[src/rtl/writeback_regfile.sv]
// Writeback stage and architectural register file. Two writeback channels (execute and memory)
// feed one register array. Reads bypass same-cycle writes, and a load scoreboard drives the stall output.
module writeback_regfile #(
    parameter int          XLEN          = 32,
    parameter int          NREGS         = 32,
    parameter int          NRD           = 2,
    parameter logic [31:0] SP_RESET      = 32'hC000_0000,
    parameter logic [1:0]  WB_SRC_ALU    = 2'd0,
    parameter logic [1:0]  WB_SRC_PCNEXT = 2'd1,
    localparam int         AW            = $clog2(NREGS)
) (
    input  logic                clk,
    input  logic                reset,
    input  logic                we0,
    input  logic [AW-1:0]       rd0,
    input  logic [1:0]          sig_src0,
    input  logic [XLEN-1:0]     res_alu,
    input  logic [XLEN-1:0]     res_pc,
    input  logic                we1,
    input  logic [AW-1:0]       rd1,
    input  logic [XLEN-1:0]     res_mem,
    input  logic                issue_ld,
    input  logic [AW-1:0]       issue_rd,
    input  logic [NRD*AW-1:0]   rs,
    output logic [NRD*XLEN-1:0] rs_data,
    output logic [NREGS-1:0]    busy,
    output logic                stall,
    input  logic                en_trace
);

    localparam logic [XLEN-1:0] SP_INIT = XLEN'(SP_RESET);

    logic [XLEN-1:0]  regs [NREGS];
    logic [XLEN-1:0]  res0;
    logic             src_ok;
    logic             wr0;
    logic             wr1;
    logic [NREGS-1:0] busy_next;
    logic [NRD-1:0]   port_stall;

    // The write log is produced by the simulation environment, so the enable has no hardware sink.
    logic unused_trace;
    assign unused_trace = en_trace;

    always_comb begin
        res0   = res_alu;
        src_ok = 1'b0;
        if (sig_src0 == WB_SRC_ALU) begin
            res0   = res_alu;
            src_ok = 1'b1;
        end else if (sig_src0 == WB_SRC_PCNEXT) begin
            res0   = res_pc + XLEN'(4);
            src_ok = 1'b1;
        end
    end

    // On a destination collision the execute channel wins and the memory data is dropped.
    assign wr0 = we0 && src_ok && (rd0 != '0);
    assign wr1 = we1 && (rd1 != '0) && !(wr0 && (rd1 == rd0));

    always_comb begin
        busy_next = busy;
        if (we1 && (rd1 != '0))
            busy_next[rd1] = 1'b0;
        if (issue_ld && (issue_rd != '0))
            busy_next[issue_rd] = 1'b1;
        busy_next[0] = 1'b0;
    end

    always_ff @(posedge clk) begin
        if (reset) begin
            for (int i = 0; i < NREGS; i++)
                regs[i] <= (i == 2) ? SP_INIT : '0;
            busy <= '0;
        end else begin
            if (wr0)
                regs[rd0] <= res0;
            if (wr1)
                regs[rd1] <= res_mem;
            busy <= busy_next;
        end
    end

    for (genvar k = 0; k < NRD; k++) begin : g_rd
        logic [AW-1:0]   addr;
        logic [XLEN-1:0] data;

        assign addr = rs[k*AW +: AW];

        always_comb begin
            if (addr == '0)
                data = '0;
            else if (wr0 && (rd0 == addr))
                data = res0;
            else if (we1 && (rd1 == addr))
                data = res_mem;
            else
                data = regs[addr];
        end

        assign rs_data[k*XLEN +: XLEN] = data;
        assign port_stall[k] = (addr != '0) && busy[addr] && !(we1 && (rd1 == addr));
    end

    assign stall = |port_stall;

endmodule
[config.mk]
export PLATFORM = asap7
export DESIGN_NAME = writeback_regfile
export DESIGN_NICKNAME = d
export VERILOG_FILES = /design/src/rtl/writeback_regfile.sv
export SDC_FILE = /design/constraint.sdc
export NUM_CORES = 2
export LEC_CHECK = 0
export BUFFER_PORTS_ARGS = -buffer_cell BUFx2_ASAP7_75t_R
export CAP_MARGIN = 10
export CORE_ASPECT_RATIO = 1.25
export CORE_MARGIN = 1
export CORE_UTILIZATION = 60
export CORNER = BC
export CTS_CLUSTER_SIZE = 12
export DETAILED_ROUTE_END_ITERATION = 16
export PLACE_DENSITY = 0.8
export SYNTH_ARGS = -nofsm -noshare
export SYNTH_HDL_FRONTEND = slang
export SYNTH_SLANG_ARGS = --single-unit
[constraint.sdc]
# times in ps, capacitances in fF
create_clock -name clk -period 880 [get_ports clk]
set_clock_uncertainty 15 [all_clocks]
set_input_delay 176 -clock clk [delete_from_list [all_inputs] [get_ports clk]]
set_output_delay 176 -clock clk [all_outputs]
set_load 10 [all_outputs]
==> results.tsv <==
metric	value	unit
Util after Layout	61.5	%
clock buffer depth	3	
Max Transition Viols Final	0	
vias in the first global route	73700	
first-pass GRT wire length	49700	um
Fin. Hold Viols	0	
commonest cells in the netlist	1023 x DFFHQNx1, 980 x INVx1, 914 x BUFx2, 908 x OA211x2, 871 x NAND2x1	
Synth top area share	31.5	%
yosys synthesis warning count	1	
TNS Setup	0	ps
# setup viols final	0	
synthesis-to-finish area growth	1.96	%
share of layout cells above drive strength 1	34.3	%
post-synthesis average cell area	0.122	um2
vias per inst	11.5	
RSZ-0062 raised after global routing	no	
Fillers	7840	
ys async rst share	0	%
post-synthesis cell type count	46	
Gate Count Post-Synth	7760	
drt pass-1 iters	8	
period utilization	88.3	%
Power Dens Cells	4960	nW/um2
Post-CTS Setup Repair Bufs	0	
Skew-Pair Late Insertion Delay	82	ps
worst path required time	689	ps
main flop type after synthesis	DFFHQNx1	
Overflow after GRT	0	
largest net degree at the start of global routing	105	
clk root buf	BUFx16f	
via count	88500	
Worst Setup End Kind	output port	
synthesized area	948	um2
LEAKAGE	690	nW
Die ar.	1740	um2
CTS Buf Count	95	
sequential area share after synthesis	31.5	%
largest cells by area after synthesis	DFFHQNx1 31%, AO222x2 11%, OA211x2 11%	
outcome	complete, no violations	
CTS tree	done	
Fin Hold WS	20.4	ps
post-synthesis register bit count	1023	
drc violations	0	
fmax	1290	MHz
post_cts resized	0	
Hold WC Path Type	register to register	
max cap viols	0	
Critical Path Fanout Max	75	
FP Rows	164	
core box area	1570	um2
IO buf count	223	
H-tree levels	3	
most frequent cell after synthesis	DFFHQNx1	
Worst-Margin Slew	315	ps
dpl hpwl	20700	um
startpoint types	input port	
Yosys top cell by area	DFFHQNx1	
Antenna diodes	0	
chip width	37.6	um
antenna viol nets, final	0	
slew margin rel.	1.62	%
critical path type	input port to output port	
clk slew on worst S/H paths	10	ps
Avg WL per Cell	4.85	um
CTS sink cnt	1023	
initial core utilization	60.3	%
min Tclk post-route	777	ps
hold_buf cts	0	
Die Y	46.4	um
Mapped Nets	7889	
nets	7428	
worst endpoint data arrival time	586	ps
final RePlAce weighted congestion	0.667	
Max rail drop VDD	3.11	mV
1st-iter DRT viols	4459	
GRT Util Overall	24.3	%
drt total wl	37400	um
io pins	226	
[cell type report]
type | instances | area (um2) | share of cell area, %
Inverter | 981 | 43.0 | 4.45
Sequential cell | 1023 | 298 | 30.9
Clock inverter | 4 | 1.02 | 0.106
Clock buffer | 98 | 41.8 | 4.33
Multi-Input combinational cell | 4790 | 535 | 55.4
Tap cell | 411 | 12.0 | 1.24
Tie cell | 1 | 0.0437 | 0.00453
Timing Repair Buffer | 407 | 35.3 | 3.65
[final timing paths]
kind / startpoint / endpoint / slack (ps) / cells after the start
setup / recovery: rs[0] / rs_data[4] / 103 / 10
hold / removal: regs[4][15] / regs[4][15] / 20 / 1
setup reg to reg: regs[5][26] / regs[5][26] / 763 / 3
hold reg to reg: regs[4][15] / regs[4][15] / 20 / 1
[through the flow]
step,cells,power [mW],area (um2),setup WS (ps)
global route,7715,4.81,966,114
global placement,7612,2.61,923,148
CTS,7714,4.72,966,147
finish,7715,4.79,966,103
detailed placement,7612,2.61,923,148
floorplan,7760,2.47,948,266
[placed cells by master (no fill, tap or decap), types with 3 or more instances in the layout]
cell | netlist | layout
OR5x1 | 47 | 47
OAI22x1 | 6 | 6
OR2x2 | 22 | 22
BUFx3 | 39 | 148
BUFx24 | 0 | 90
NOR2x1 | 285 | 285
XNOR2x2 | 10 | 10
XOR2x2 | 39 | 39
AOI211x1 | 4 | 4
AO21x1 | 612 | 612
BUFx6f | 8 | 36
OA21x2 | 285 | 285
OR3x2 | 3 | 3
OR3x1 | 164 | 164
AND5x1 | 8 | 8
AOI22x1 | 29 | 29
OR4x1 | 88 | 88
AND3x1 | 174 | 173
BUFx2 | 914 | 219
OA211x2 | 908 | 908
OA33x2 | 14 | 14
AOI21x1 | 7 | 7
AND4x1 | 43 | 43
AND2x2 | 78 | 78
INVx2 | 1 | 9
NAND2x1 | 871 | 871
NOR3x1 | 26 | 26
OAI21x1 | 31 | 31
AO22x1 | 14 | 14
AND4x2 | 6 | 6
INVx1 | 980 | 972
AO32x1 | 221 | 221
AO222x2 | 609 | 609
BUFx16f | 0 | 10
AO221x1 | 174 | 174
DFFHQNx1 | 1023 | 1023
[power breakdown]
group | switching, mW | internal, mW | total (mW)
logic | 0.510 | 0.286 | 0.796
clock network | 0.742 | 1.45 | 2.19
registers | 0.0157 | 1.79 | 1.81
total | 1.27 | 3.52 | 4.79
[cell families after synthesis]
family | Yosys count | synth area share (%)
AO/OA/AOI/OAI | 2916 | 38.1
AND/OR/NAND/NOR | 1825 | 17.6
other | 1 | 0.00461
XOR/XNOR | 49 | 0.829
flip-flops | 1023 | 31.5
buffers and inverters | 1946 | 12.1
[critical path: stages]
cell,delay [ps]
BUFx8,18
BUFx6f,44
BUFx16f,28
OA211x2,56
OA21x2,18
OR4x1,27
AO21x1,26
AO21x1,22
AND3x1,13
BUFx2,25
[sequential cells by signal (all words and copies together) (netlist names)]
register / count
busy: 31
regs: 992
[per-layer routing]
| metal | up-vias | wire length (um) | global-route usage, % | share of wire [%] |
|---|---|---|---|---|
| M1 | 27800 | - | - | - |
| M2 | 44300 | 8180 | 46.9 | 22 |
| M7 | - | 64 | 0.338 | 0.17 |
| M6 | 19 | 334 | 0.502 | 0.89 |
| M5 | 279 | 3280 | 12.1 | 8.8 |
| M4 | 2821 | 9850 | 17.2 | 26 |
| M3 | 13300 | 15700 | 44.3 | 42 |
(Power assumes the default switching activity.)
